$ cat src/rtl/load_store_unit.sv
// load_store_unit: drives a single-port word memory for one load/store at a time.
// Supports B/H/W loads with sign or zero extension, SW as a direct write, and
// SB/SH as a read-modify-write on the containing word.
// Ports:
//   clk, reset         clock, synchronous active-high reset
//   in_*               operation presented by the pipeline (accepted only in IDLE)
//   out_busy/out_done  stall indication and one-cycle completion pulse
//   out_rdata/error    load result and error flag, valid with out_done
//   mem_*              word-aligned request/grant/response memory port
module load_store_unit #(
  parameter int unsigned TIMEOUT_CYCLES = 255
) (
  input  logic        clk,
  input  logic        reset,
  input  logic        in_valid,
  input  logic        in_read,
  input  logic        in_write,
  input  logic [2:0]  in_funct3,
  input  logic [31:0] in_addr,
  input  logic [31:0] in_wdata,
  output logic        out_busy,
  output logic        out_done,
  output logic [31:0] out_rdata,
  output logic        out_error,
  output logic        mem_req,
  output logic        mem_we,
  output logic [31:0] mem_addr,
  output logic [31:0] mem_wdata,
  input  logic        mem_gnt,
  input  logic        mem_rvalid,
  input  logic [31:0] mem_rdata
);

  // Counter only needs to hold 0 .. TIMEOUT_CYCLES-1.
  localparam int unsigned TW = (TIMEOUT_CYCLES < 2) ? 1 : $clog2(TIMEOUT_CYCLES);
  localparam logic [TW-1:0] TMO_LAST = TW'(TIMEOUT_CYCLES - 1);

  typedef enum logic [2:0] {IDLE, RD_REQ, RD_WAIT, WR_REQ, DONE} state_e;

  state_e        state_q, state_d;
  logic [31:0]   addr_q, addr_d;
  logic [2:0]    funct3_q, funct3_d;
  // Holds store data; for SB/SH it is overwritten with the merged word.
  logic [31:0]   wdata_q, wdata_d;
  logic          store_q, store_d;
  logic [31:0]   rdata_q, rdata_d;
  logic          error_q, error_d;
  logic [TW-1:0] tmo_q, tmo_d;

  logic        accept_err;
  logic        bad_code;
  logic        misaligned;
  logic        tmo_hit;
  logic [31:0] rd_shift;
  logic [31:0] load_val;
  logic [31:0] merged;

  always_comb begin
    case (in_funct3)
      3'b000, 3'b001, 3'b010: bad_code = 1'b0;
      3'b100, 3'b101:         bad_code = in_write;  // no unsigned stores
      default:                bad_code = 1'b1;
    endcase
    misaligned = ((in_funct3[1:0] == 2'b01) && in_addr[0]) ||
                 ((in_funct3 == 3'b010) && (in_addr[1:0] != 2'b00));
    accept_err = bad_code || misaligned || (in_read == in_write);
  end

  always_comb begin
    rd_shift = mem_rdata >> {addr_q[1:0], 3'b000};
    case (funct3_q)
      3'b000:  load_val = {{24{rd_shift[7]}}, rd_shift[7:0]};
      3'b001:  load_val = {{16{rd_shift[15]}}, rd_shift[15:0]};
      3'b100:  load_val = {24'h000000, rd_shift[7:0]};
      3'b101:  load_val = {16'h0000, rd_shift[15:0]};
      default: load_val = mem_rdata;
    endcase
    merged = mem_rdata;
    if (funct3_q[0]) merged[{addr_q[1], 4'b0000} +: 16] = wdata_q[15:0];
    else             merged[{addr_q[1:0], 3'b000} +: 8] = wdata_q[7:0];
  end

  assign tmo_hit = (tmo_q == TMO_LAST);

  always_comb begin
    state_d  = state_q;
    addr_d   = addr_q;
    funct3_d = funct3_q;
    wdata_d  = wdata_q;
    store_d  = store_q;
    rdata_d  = rdata_q;
    error_d  = error_q;

    case (state_q)
      IDLE: begin
        if (in_valid) begin
          addr_d   = in_addr;
          funct3_d = in_funct3;
          wdata_d  = in_wdata;
          store_d  = in_write;
          rdata_d  = '0;
          error_d  = accept_err;
          if (accept_err)                            state_d = DONE;
          else if (in_write && in_funct3 == 3'b010) state_d = WR_REQ;
          else                                       state_d = RD_REQ;
        end
      end
      RD_REQ: begin
        if (mem_gnt) state_d = RD_WAIT;
        else if (tmo_hit) begin
          state_d = DONE;
          error_d = 1'b1;
        end
      end
      RD_WAIT: begin
        if (mem_rvalid) begin
          if (store_q) begin
            wdata_d = merged;
            state_d = WR_REQ;
          end else begin
            rdata_d = load_val;
            state_d = DONE;
          end
        end else if (tmo_hit) begin
          state_d = DONE;
          error_d = 1'b1;
        end
      end
      WR_REQ: begin
        if (mem_gnt) state_d = DONE;
        else if (tmo_hit) begin
          state_d = DONE;
          error_d = 1'b1;
        end
      end
      DONE:    state_d = IDLE;
      default: state_d = IDLE;
    endcase

    if (state_d != state_q) tmo_d = '0;
    else if (state_q == RD_REQ || state_q == RD_WAIT || state_q == WR_REQ)
      tmo_d = tmo_q + 1'b1;
    else tmo_d = tmo_q;
  end

  always_ff @(posedge clk) begin
    if (reset) begin
      state_q  <= IDLE;
      addr_q   <= '0;
      funct3_q <= '0;
      wdata_q  <= '0;
      store_q  <= 1'b0;
      rdata_q  <= '0;
      error_q  <= 1'b0;
      tmo_q    <= '0;
    end else begin
      state_q  <= state_d;
      addr_q   <= addr_d;
      funct3_q <= funct3_d;
      wdata_q  <= wdata_d;
      store_q  <= store_d;
      rdata_q  <= rdata_d;
      error_q  <= error_d;
      tmo_q    <= tmo_d;
    end
  end

  assign out_busy  = (state_q != IDLE);
  assign out_done  = (state_q == DONE);
  assign out_rdata = rdata_q;
  assign out_error = error_q;
  assign mem_req   = (state_q == RD_REQ) || (state_q == WR_REQ);
  assign mem_we    = (state_q == WR_REQ);
  assign mem_addr  = {addr_q[31:2], 2'b00};
  assign mem_wdata = wdata_q;

endmodule

$ cat config.mk
export PLATFORM = asap7
export DESIGN_NAME = load_store_unit
export DESIGN_NICKNAME = d
export VERILOG_FILES = /design/src/rtl/load_store_unit.sv
export SDC_FILE = /design/constraint.sdc
export NUM_CORES = 1
export LEC_CHECK = 0
export BUFFER_PORTS_ARGS = -buffer_cell BUFx2_ASAP7_75t_R
export CAP_MARGIN = 20
export CORE_AREA = 1 1 14.3 14.5
export CORNER = BC
export CTS_CLUSTER_SIZE = 16
export DETAILED_ROUTE_END_ITERATION = 6
export DIE_AREA = 0 0 15.3 15.5
export PLACE_DENSITY = 0.86
export SYNTH_ARGS = -nofsm -noshare
export SYNTH_HDL_FRONTEND = slang
export SYNTH_SLANG_ARGS = --single-unit
$ cat constraint.sdc
# times in ps, capacitances in fF
create_clock -name clk -period 250 [get_ports clk]
set_clock_uncertainty 5 [all_clocks]
set_input_delay 37.5 -clock clk [delete_from_list [all_inputs] [get_ports clk]]
set_output_delay 37.5 -clock clk [all_outputs]
set_load 5 [all_outputs]
* Yosys cells after proc, flatten, opt, wreduce, memory -nomap -nowiden *
Cells that the tools add are included.

storage, ports and cells
  input bits = 106
  output and inout bits = 101
  flip-flop bits (word level) = 112
  logic and storage cells = 88

cells by class
  $add $sub $neg = 3
  reduce and logical (&&, ||, !) cells = 24
  shift-type cells = 5
  equality and inequality tests = 21
  mux-type cells = 27

operator list
  kind                       count
  $mux W32                   7
  $pmux W32 S2               2
  $pmux W32 S4               1
  $bwmux W32                 2
  $shift A16 B7 Y32 const A  1
  $shift A8 B7 Y32 const A   1
  $shiftx A16 B7 Y32         1
  $shiftx A8 B7 Y32          1
  $shr A32 B5 Y16            1
  $mux W3                    7
  $eq A3 B3 Y1 const B       5
  $neg A5 Y7                 2
  $ne A2 B2 Y1 const B       6
  $pmux W3 S4                1
  $reduce_and A4 Y1          3
  $eq A3 B1 Y1 const B       3
  $eq A3 B2 Y1 const B       3
  $logic_not A3 Y1           3
  $add A8 B1 Y8 const B      1
  $eq A8 B8 Y1 const B       1
  $logic_or A1 B1 Y1         6
  $reduce_bool A3 Y1         2
  $reduce_or A2 Y1           3
  $mux W1                    4
  other kinds (10)           13

* Logic depth before layout (Yosys ltp) *
Gate-level depths: netlist of run 1.

  depth after elaboration = 10
  gate-level depth with buffers = 8
  gate-level depth less buffers = 5

* Least setup slack after synthesis of run 1 *
No wires, ideal clock.

  kind = reg2reg
  start = register state_q[0]
  end = register tmo_q[7]
  arrival = 195.1 ps
  library setup time = 15.3 ps
  path buffers = 1
  cell stages (with the launch flop) = 7
  data required time = 229.7 ps
  slack = 34.6 ps
  period minus slack after synthesis = 215.4 ps
  path through = DFFHQNx1 -> BUFx2 -> AND2x2 -> OR4x1 -> OR3x1 -> XOR2x2 -> AND4x1

on the way
  longest elaborated chain between the ends = 5
  elaborated cells on any way between the ends = 14
  those cells by class = eq/ne (4); mux (6); reduce/logical (4)

RTL lines
  what                               line           source
  start: declaration                 40             state_e state_q, state_d;
  start signal: assignment           157            state_q <= state_d;
  $mux W3                            110, 124, 131
  $mux W3, on equally long branches  130, 109, 116
  $pmux W3 S4                        94             case (state_q)
  $ne A3 B3 Y1                       140            if (state_d != state_q) tmo_d = '0;
  $reduce_or A2 Y1 (no source line)  --
  end signal: assignment             164            tmo_q <= tmo_d;
  end: declaration                   48             logic [TW-1:0] tmo_q, tmo_d;

Several ways; a longest one is shown, not always the timed one.
A chain may end at the register's enable or synchronous reset.

* Worst setup path in the final report of run 1 *
  start = register state_q[2]
  end = register wdata_q[23] (netlist: mem_wdata[23])

on the way
  longest elaborated chain between the ends = 3
  elaborated cells on any way between the ends = 8
  those cells by class = eq/ne (4); mux (1); reduce/logical (3)

RTL lines
  what                                                                 line  source
  $eq A3 B2 Y1 or $logic_not A3 Y1 (tied branches)                     94
  $ne A2 B2 Y1 (no source line) or $reduce_bool A2 Y1 (tied branches)  --
  $reduce_and A4 Y1 (no source line)                                   --
  end signal: assignment                                               160   wdata_q <= wdata_d;
  end: declaration                                                     44    logic [31:0] wdata_q, wdata_d;

Several ways; a longest one is shown, not always the timed one.

==> impl_metrics.py, run 1 <==
metrics = {
    "clock_network": {
        "root_buffer": "BUFx4",
        "cts_hold_buf": 0,
        "clkSinkCount": 112,
        "cts_tree": "built",
        "post-cts-setup-buffer-count": 0,
        "htree_levels": 3,
        "clk_path_buf_depth": 2,
        "cts_buffers": 9,
        "cts.repair.resized": 0,
        "clk_pin_slew_worst_paths_ps": 28,
        "worstSkewPairLatency_ps": 54,
    },
    "detailed_routing": {
        "dr_wl_m4_microns": 431,
        "ant_nets": 0,
        "wl_per_cell_microns": 2.300,
        "first_iter_violations": 309,
        "wl_mm": 2.413,
        "m2Wirelength_microns": 791,
        "vias": 8111,
        "via_per_inst": 7.732,
        "drc_errors": 0,
        "routed-wl-m3_mm": 1.038,
        "first_pass_iters": 4,
    },
    "cells_and_area": {
        "final_nets": 1052,
        "drive_gt1_share_pct": 46.27,
        "regArea_sq_um": 32.66,
        "multiInputGateArea_sq_um": 48.68,
        "fill_cells": 930,
        "antennaDiodeCount": 0,
        "area_growth_pct": 16.92,
    },
    "yosys": {
        "synth_top_cell_area_share_pct": 34.86,
        "seq_area_frac_synth_pct": 34.86,
        "synth_area_sq_um": 93.68,
        "ys_warn_count": 1,
        "synth_area_per_cell_sq_um": 0.1171,
        "synth.top_cells.by_area": "DFFHQNx1 (35%), OA211x2 (12%), AO21x1 (7.8%), BUFx2 (7.0%), INVx1 (5.5%)",
        "yosysUniqueCellTypes": 31,
        "netlist_instances": 800,
        "synth_seq_cells": 112,
        "synth.largest_area_cell": "DFFHQNx1",
    },
    "sta": {
        "fmax_mhz": 4260,
        "rsz0062_at_grt": "false",
        "drv_slew": 0,
        "tightestPinTransition_ps": 85.64,
        "setup_viol": 0,
        "tns_ps": 0,
        "hold_violations": 0,
        "relSlewSlack_pct": 73.24,
        "period_minus_slack_ps": 234.8,
        "layout_setup_ws_ps": 15.24,
        "post-route-period-util_pct": 93.90,
    },
    "place": {
        "io_buffers": 204,
        "dp_hpwl_mm": 1.814,
        "pre_cts_ws_ps": 18.74,
        "place_congestion": 0.6022,
    },
    "die": {
        "die_h_microns": 15.50,
        "dieArea_sq_um": 237.2,
        "rows": 49,
        "start_util_pct": 53.52,
        "die_w_microns": 15.30,
        "core-area_sq_um": 175.0,
        "io_pins": 207,
    },
    "hold_path": {
        "holdCritPathClass": "in -> reg",
        "holdPathStages": 2,
    },
    "global_routing": {
        "grt_pass1_vias": 7222,
        "grt_pass1_wl_mm": 3.670,
        "grt_max_degree": 52,
        "grt_overflow": 0,
        "grt_use_total_pct": 12.05,
    },
    "worst_setup_path": {
        "cp_max_fo": 9,
        "cp.arrival_ps": 273,
        "slowest_stage": "DFFHQNx1",
        "crit_path_end_kind": "flip-flop",
        "max_stage_delay_ps": 59,
        "worst-setup-path-type": "reg -> reg",
        "crit_required_ps": 288,
        "rr_worst_depth": 6,
        "path_cells": "INVx5 > OR5x1 > BUFx3 > NAND2x1 > AND2x2 > AO32x1",
        "startpoint_type": "flip-flop",
    },
    "run": {
        "max_cap_viol_count": 0,
    },
    "outcome": {
        "status": "complete, no violations",
    },
    "pwr": {
        "leakage_nw": 70.64,
        "power.density_mw_per_mm2": 14760,
        "vdd_drop_max_mv": 4.356,
    },
}
[per-stage QoR]
stage	utilization, %	instances	power, mW	instance area, sq um	hold WS (ps)
global placement	61.09	1033	1.242	106.9	35.61
global route	62.57	1049	1.658	109.5	0.8314
floorplan	-	801	1.147	93.72	34.04
detailed placement	61.09	1033	1.244	106.9	35.92
CTS	62.57	1049	1.615	109.5	1.948
finish	62.57	1049	1.617	109.5	2.972
[critical path, delay by kind of cell (launching register included)]
kind                   cells  cell delay, ps
AND/OR/NAND/NOR            3              99
buffers and inverters      2              39
flip-flops                 1              59
AO/OA/AOI/OAI              1              22
[path summary, 6_finish.rpt]
check	endpoint	slack, ps	start
worst max-delay path	mem_wdata[23]	15	state_q[2]
worst min-delay path	funct3_q[2]	3	in_funct3[2]
worst max register to register	mem_wdata[23]	15	state_q[2]
worst min register to register	mem_wdata[28]	37	mem_wdata[28]
[state kept, by name, indices dropped and copies added, names as in the netlist]
signal	count
addr_q	32
funct3_q	3
mem_wdata	32
out_error	1
out_rdata	32
state_q	3
store_q	1
tmo_q	8
[cells by family (layout without fill, tap and decap cells)]
group	count (synthesis)	count (layout)	share of synthesized area (%)
AOI/OAI and AO/OA	274	274	32.68
buffers and inverters	214	364	13.18
and+or+nand+nor	196	196	18.71
DFF	112	112	34.86
xor gates and xnor gates	3	3	0.5136
other	1	2	0.04669
[per-layer routing]
metal / vias up / global-route usage [%]
M2: 4032 / 29.12
M5: 2 / 4.957
M1: 3062 / -
M3: 853 / 20.98
M4: 162 / 4.612
M6: 0 / 0
M7: - / 0
[cells in the mapped netlist]
cell type,instances
INVx1,118
DFFHQNx1,112
OA211x2,95
BUFx2,90
AO21x1,84
OR2x2,47
AND3x1,39
AND2x2,30
AO221x1,28
NAND2x1,27
OR3x1,23
AO32x1,18
OA21x2,15
NOR2x1,12
AO22x1,10
OAI21x1,10
AND4x1,6
AOI21x1,6
AND5x1,5
AOI211x1,5
OR5x1,3
XOR2x2,3
AND3x2,2
BUFx3,2
BUFx6f,2
OAI22x1,2
OR4x1,2
AO32x2,1
INVx2,1
INVx5,1
TIELOx1,1
[placed cells by master (no fill, tap or decap), drive strengths merged, types with 27 or more instances in the layout]
master  Yosys  layout
AND2       30      30
AO21       84      84
OR2        47      47
DFFHQN    112     112
AND3       41      41
BUF        94     237
OA211      95      95
AO221      28      28
NAND2      27      27
INV       120     123
[layout make-up]
| type | instances | area share [%] |
|---|---|---|
| clock buffers | 9 | 0.8387 |
| clock inverters | 7 | 1.531 |
| inverters | 120 | 4.859 |
| multi-input cells | 473 | 44.45 |
| flip-flops and latches | 112 | 29.82 |
| well taps | 98 | 2.609 |
| tie cells | 2 | 0.07987 |
| repair buffers | 228 | 15.81 |
[report_power, final]
group	switching (mW)	internal, mW	total [mW]
logic	0.265	0.206	0.471
registers	0.0251	0.726	0.751
clock network	0.275	0.120	0.395
total	0.565	1.05	1.62
(Power assumes the default switching activity.)
==> inputs of run 2 (changes only) <==
--- a/config.mk
+++ b/config.mk
@@ -7,12 +7,12 @@
 export LEC_CHECK = 0
 export BUFFER_PORTS_ARGS = -buffer_cell BUFx2_ASAP7_75t_R
 export CAP_MARGIN = 20
-export CORE_AREA = 1 1 14.3 14.5
+export CORE_AREA = 1 1 15.4 15.6
 export CORNER = BC
 export CTS_CLUSTER_SIZE = 16
 export DETAILED_ROUTE_END_ITERATION = 6
-export DIE_AREA = 0 0 15.3 15.5
-export PLACE_DENSITY = 0.86
+export DIE_AREA = 0 0 16.4 16.6
+export PLACE_DENSITY = 0.76
 export SYNTH_ARGS = -nofsm -noshare
 export SYNTH_HDL_FRONTEND = slang
 export SYNTH_SLANG_ARGS = --single-unit
==> impl_metrics.py, run 2 (synthesized netlist as in run 1, its figures left out) <==
metrics = {
    "cells_and_area": {
        "layout_common_cells": "BUFx2 (204), INVx1 (118), DFFHQNx1 (112)",
        "final_cells": 1056,
        "area_growth_pct": 17.14,
        "final_common_cell": "BUFx2",
        "regArea_sq_um": 32.66,
        "fill_cells": 1110,
        "antennaDiodeCount": 0,
        "final_nets": 1051,
        "multiInputGateArea_sq_um": 48.68,
        "drive_gt1_share_pct": 46.21,
    },
    "clock_network": {
        "clk_pin_slew_worst_paths_ps": 27,
        "post-cts-setup-buffer-count": 0,
        "cts_hold_buf": 0,
        "cts_tree": "built",
        "worstSkewPairLatency_ps": 54,
        "cts_buffers": 9,
        "clkSinkCount": 112,
        "cts.repair.resized": 0,
        "clk_path_buf_depth": 2,
        "htree_levels": 3,
        "root_buffer": "BUFx4",
    },
    "sta": {
        "fmax_mhz": 4403,
        "setup_viol": 0,
        "rsz0062_at_grt": "false",
        "tns_ps": 0,
        "tightestPinTransition_ps": 88.97,
        "period_minus_slack_ps": 227.1,
        "relSlewSlack_pct": 72.20,
        "post-route-period-util_pct": 90.85,
        "drv_slew": 0,
        "whs_ps": 3.676,
        "hold_violations": 0,
    },
    "die": {
        "rows": 53,
        "core-area_sq_um": 205.5,
        "die_h_microns": 16.60,
        "dieArea_sq_um": 272.2,
        "die_w_microns": 16.40,
        "start_util_pct": 45.57,
        "io_pins": 207,
    },
    "worst_setup_path": {
        "crit-reg2reg-capture": "mem_wdata[7]",
        "crit_path_end_kind": "primary output",
        "crit_required_ps": 208,
        "rr_startpoint": "state_q[0]",
        "cp.arrival_ps": 185,
        "rr_worst_depth": 6,
        "crit_end": "out_busy",
        "reg2reg_setup_slack_ps": 23,
        "worst-setup-path-type": "reg -> out",
        "cp-startpoint": "state_q[0]",
        "cp_max_fo": 12,
        "startpoint_type": "flip-flop",
    },
    "hold_path": {
        "hp-start": "in_funct3[2]",
        "holdCritPathClass": "in -> reg",
        "holdPathStages": 2,
    },
    "detailed_routing": {
        "drc_errors": 0,
        "first_iter_violations": 250,
        "wl_per_cell_microns": 2.340,
        "m2Wirelength_microns": 899,
        "wl_mm": 2.471,
        "vias": 7927,
        "first_pass_iters": 4,
        "via_per_inst": 7.507,
        "top_layer": "M5",
        "routed-wl-m3_mm": 1.080,
        "dr_wl_m4_microns": 394,
        "ant_nets": 0,
    },
    "global_routing": {
        "grt_pass1_wl_mm": 3.759,
        "grt_pass1_vias": 7163,
        "grt_use_total_pct": 10.74,
        "grt_max_degree": 52,
        "grt_overflow": 0,
    },
    "pwr": {
        "power_mw": 1.631,
        "power.density_mw_per_mm2": 14860,
        "vdd_drop_max_mv": 3.663,
        "leakage_nw": 70.55,
    },
    "place": {
        "dp_hpwl_mm": 1.881,
        "io_buffers": 204,
        "placed_cells": 1040,
        "place_congestion": 0.6132,
    },
    "outcome": {
        "status": "complete, no violations",
    },
    "run": {
        "max_cap_viol_count": 0,
    },
}
-- run 2: cell count changes in the layout (fill, tap and decap cells not counted) --
cell,before,now
INVx8,0,1
BUFx3,18,17
CKINVDCx5p33,1,0
CKINVDCx8,0,1
INVx6,2,1
INVx3,1,0
INVx5,1,2
-- run 2: how the worst min path moves through the flow --
| stage | endpoint | slack (ps) |
|---|---|---|
| 2_1_floorplan | mem_wdata[26] | 34 |
| 3_3_place_gp | mem_wdata[26] | 37 |
| 3_5_place_dp | mem_wdata[28] | 36 |
| 4_1_cts | funct3_q[2] | 2 |
| 5_1_grt | funct3_q[2] | 0.01 |
| 6_report | funct3_q[2] | 4 |
-- run 2: power by group --
| group | total [mW] | switching [mW] | internal, mW |
|---|---|---|---|
| Clock | 0.407 | 0.283 | 0.124 |
| Combinational | 0.474 | 0.267 | 0.207 |
| Sequential | 0.750 | 0.0245 | 0.726 |
-- run 2: cell type report --
cell class | count | area share (%)
clock buffer | 9 | 0.8371
inverter | 120 | 4.850
tie | 2 | 0.07972
multi-input combinational | 473 | 44.37
clock inverter | 7 | 1.581
tap | 106 | 2.817
timing repair buffer | 227 | 15.71
sequential | 112 | 29.76
-- run 2: through the flow --
stage          worst slack, ps  utilization (%)  cell area (sq um)
4_1_cts                  23.04            53.38              109.7
3_3_place_gp             27.85            52.09              107.1
6_report                 22.87            53.38              109.7
2_1_floorplan            34.58                -              93.72
3_5_place_dp             24.79            52.09              107.1
5_1_grt                  14.95            53.38              109.7
-- run 2: per-layer routing --
| metal | track usage (%) | vias up |
|---|---|---|
| M1 | - | 3060 |
| M2 | 26.56 | 4045 |
| M3 | 18.97 | 687 |
| M4 | 4.467 | 135 |
| M5 | 3.008 | 0 |
| M6 | 0 | 0 |
| M7 | 0 | - |
-- run 2: worst max-delay path, cell delays in order, from the launching register on --
cell and delay [ps]:
DFFHQNx1 43, BUFx3 22, AND3x1 31, INVx1 13, BUFx2 22
==> inputs of run 3 (changes only) <==
--- a/config.mk
+++ b/config.mk
@@ -5,7 +5,7 @@
 export SDC_FILE = /design/constraint.sdc
 export NUM_CORES = 1
 export LEC_CHECK = 0
-export BUFFER_PORTS_ARGS = -buffer_cell BUFx2_ASAP7_75t_R
+export BUFFER_PORTS_ARGS = -buffer_cell BUFx3_ASAP7_75t_R
 export CAP_MARGIN = 20
 export CORE_AREA = 1 1 15.4 15.6
 export CORNER = BC
@@ -13,6 +13,7 @@
 export DETAILED_ROUTE_END_ITERATION = 6
 export DIE_AREA = 0 0 16.4 16.6
 export PLACE_DENSITY = 0.76
+export SLEW_MARGIN = 10
 export SYNTH_ARGS = -nofsm -noshare
 export SYNTH_HDL_FRONTEND = slang
 export SYNTH_SLANG_ARGS = --single-unit
==> impl_metrics.py, run 3 (synthesized netlist as in run 1, its figures left out) <==
metrics = {
    "die": {
        "rows": 53,
        "die_h_microns": 16.60,
        "die_w_microns": 16.40,
        "io_pins": 207,
        "core-area_sq_um": 205.5,
        "start_util_pct": 45.57,
        "dieArea_sq_um": 272.2,
    },
    "place": {
        "io_buffers": 204,
        "placed_cells": 1044,
        "place_congestion": 0.5993,
        "dp_hpwl_mm": 1.916,
    },
    "worst_setup_path": {
        "cpMostUsedCell": "AO32x1",
        "cp.arrival_ps": 279,
        "cp_num_cells": 6,
        "crit_required_ps": 289,
        "path_delay_family": "simple AND/OR/NAND/NOR gates",
        "cp_max_fo": 15,
        "slowest_stage": "DFFHQNx1",
        "max_stage_delay_ps": 58,
        "startpoint_type": "flip-flop",
        "critPathBufInv": 2,
        "rr_worst_depth": 6,
        "crit_path_end_kind": "flip-flop",
        "worst-setup-path-type": "reg -> reg",
        "path_cells": "INVx1 > OR5x1 > BUFx3 > AO32x1 > NOR2x1 > AO32x1",
    },
    "detailed_routing": {
        "first_pass_iters": 4,
        "vias": 8129,
        "ant_nets": 0,
        "first_iter_violations": 272,
        "wl_mm": 2.523,
        "via_per_inst": 7.654,
        "wl_per_cell_microns": 2.376,
        "drc_errors": 0,
    },
    "clock_network": {
        "post-cts-setup-buffer-count": 0,
        "htree_levels": 3,
        "cts.repair.resized": 0,
        "cts_tree": "built",
        "clk_path_buf_depth": 2,
        "worstSkewPairLatency_ps": 53,
        "cts_buffers": 9,
        "clkSinkCount": 112,
        "clk_pin_slew_worst_paths_ps": 28,
        "cts_hold_buf": 2,
        "root_buffer": "BUFx4",
    },
    "hold_path": {
        "holdPathStages": 3,
        "holdCritPathClass": "in -> reg",
    },
    "cells_and_area": {
        "final_nets": 1057,
        "layout_common_cells": "BUFx3 (227), INVx1 (118), DFFHQNx1 (112)",
        "multiInputGateArea_sq_um": 48.68,
        "fill_cells": 1137,
        "drive_gt1_share_pct": 46.55,
        "area_growth_pct": 20.89,
        "final_common_cell": "BUFx3",
        "antennaDiodeCount": 0,
        "regArea_sq_um": 32.66,
        "final_cells": 1062,
    },
    "sta": {
        "tns_ps": 0,
        "drv_slew": 0,
        "setup_viol": 0,
        "fmax_mhz": 4167,
        "tightestPinTransition_ps": 88.10,
        "hold_violations": 0,
        "whs_ps": 4.866,
        "rsz0062_at_grt": "false",
        "period_minus_slack_ps": 240.0,
        "post-route-period-util_pct": 96.00,
        "relSlewSlack_pct": 72.47,
    },
    "pwr": {
        "vdd_drop_max_mv": 4.585,
        "power.density_mw_per_mm2": 14540,
        "leakage_nw": 75.77,
    },
    "global_routing": {
        "grt_overflow": 0,
        "grt_max_degree": 49,
        "grt_pass1_wl_mm": 3.861,
        "grt_pass1_vias": 7363,
        "grt_use_total_pct": 11.02,
    },
    "run": {
        "max_cap_viol_count": 0,
    },
    "outcome": {
        "status": "complete, no violations",
    },
}
run 3: cell types whose count changed in the layout (fill, tap and decap cells not counted), sizes merged:
cell and delta:
CKINVDC +1, BUF +6, INV -1
run 3: worst paths after layout:
check / endpoint / start / slack (ps)
max: mem_wdata[13] / state_q[0] / 10
min: mem_wdata[25] / in_wdata[25] / 5
max reg2reg: mem_wdata[13] / state_q[0] / 10
min reg2reg: mem_wdata[27] / mem_wdata[27] / 38
run 3: stage by stage:
| step | total power, mW | utilization [%] | setup WS, ps | instance area, sq um |
|---|---|---|---|---|
| 2_1_floorplan | 1.147 | - | 34.58 | 93.72 |
| 3_3_place_gp | 1.278 | 53.65 | 20.81 | 110.3 |
| 3_5_place_dp | 1.279 | 53.65 | 16.49 | 110.3 |
| 4_1_cts | 1.649 | 55.09 | 16.24 | 113.2 |
| 5_1_grt | 1.691 | 55.09 | 5.728 | 113.2 |
| 6_report | 1.646 | 55.09 | 10.01 | 113.2 |
run 3: metal layers:
metal	global-route usage, %	wire length (microns)	vias to the layer above
M4	3.504	367	130
M5	3.716	117	2
M2	27.02	914	4222
M1	-	-	3072
M3	19.96	1124	703
M7	0	0	-
M6	0	0	0
run 3: worst min-delay path: cells and delay by family:
kind,cells,cell delay (ps)
buf+inv,1,10
compound gates,2,29
run 3: layout make-up:
class | instances | area share (%)
clock buffer | 9 | 0.8111
inverter | 120 | 4.699
clock inverter | 7 | 1.674
timing repair buffer | 233 | 18.18
sequential | 112 | 28.84
tap | 106 | 2.729
tie | 2 | 0.07725
multi-input combinational | 473 | 42.99
run 3: report_power, final:
group	switching (mW)	internal, mW	total [mW]
sequential	0.0260	0.726	0.752
combinational	0.270	0.236	0.506
clock	0.271	0.118	0.389
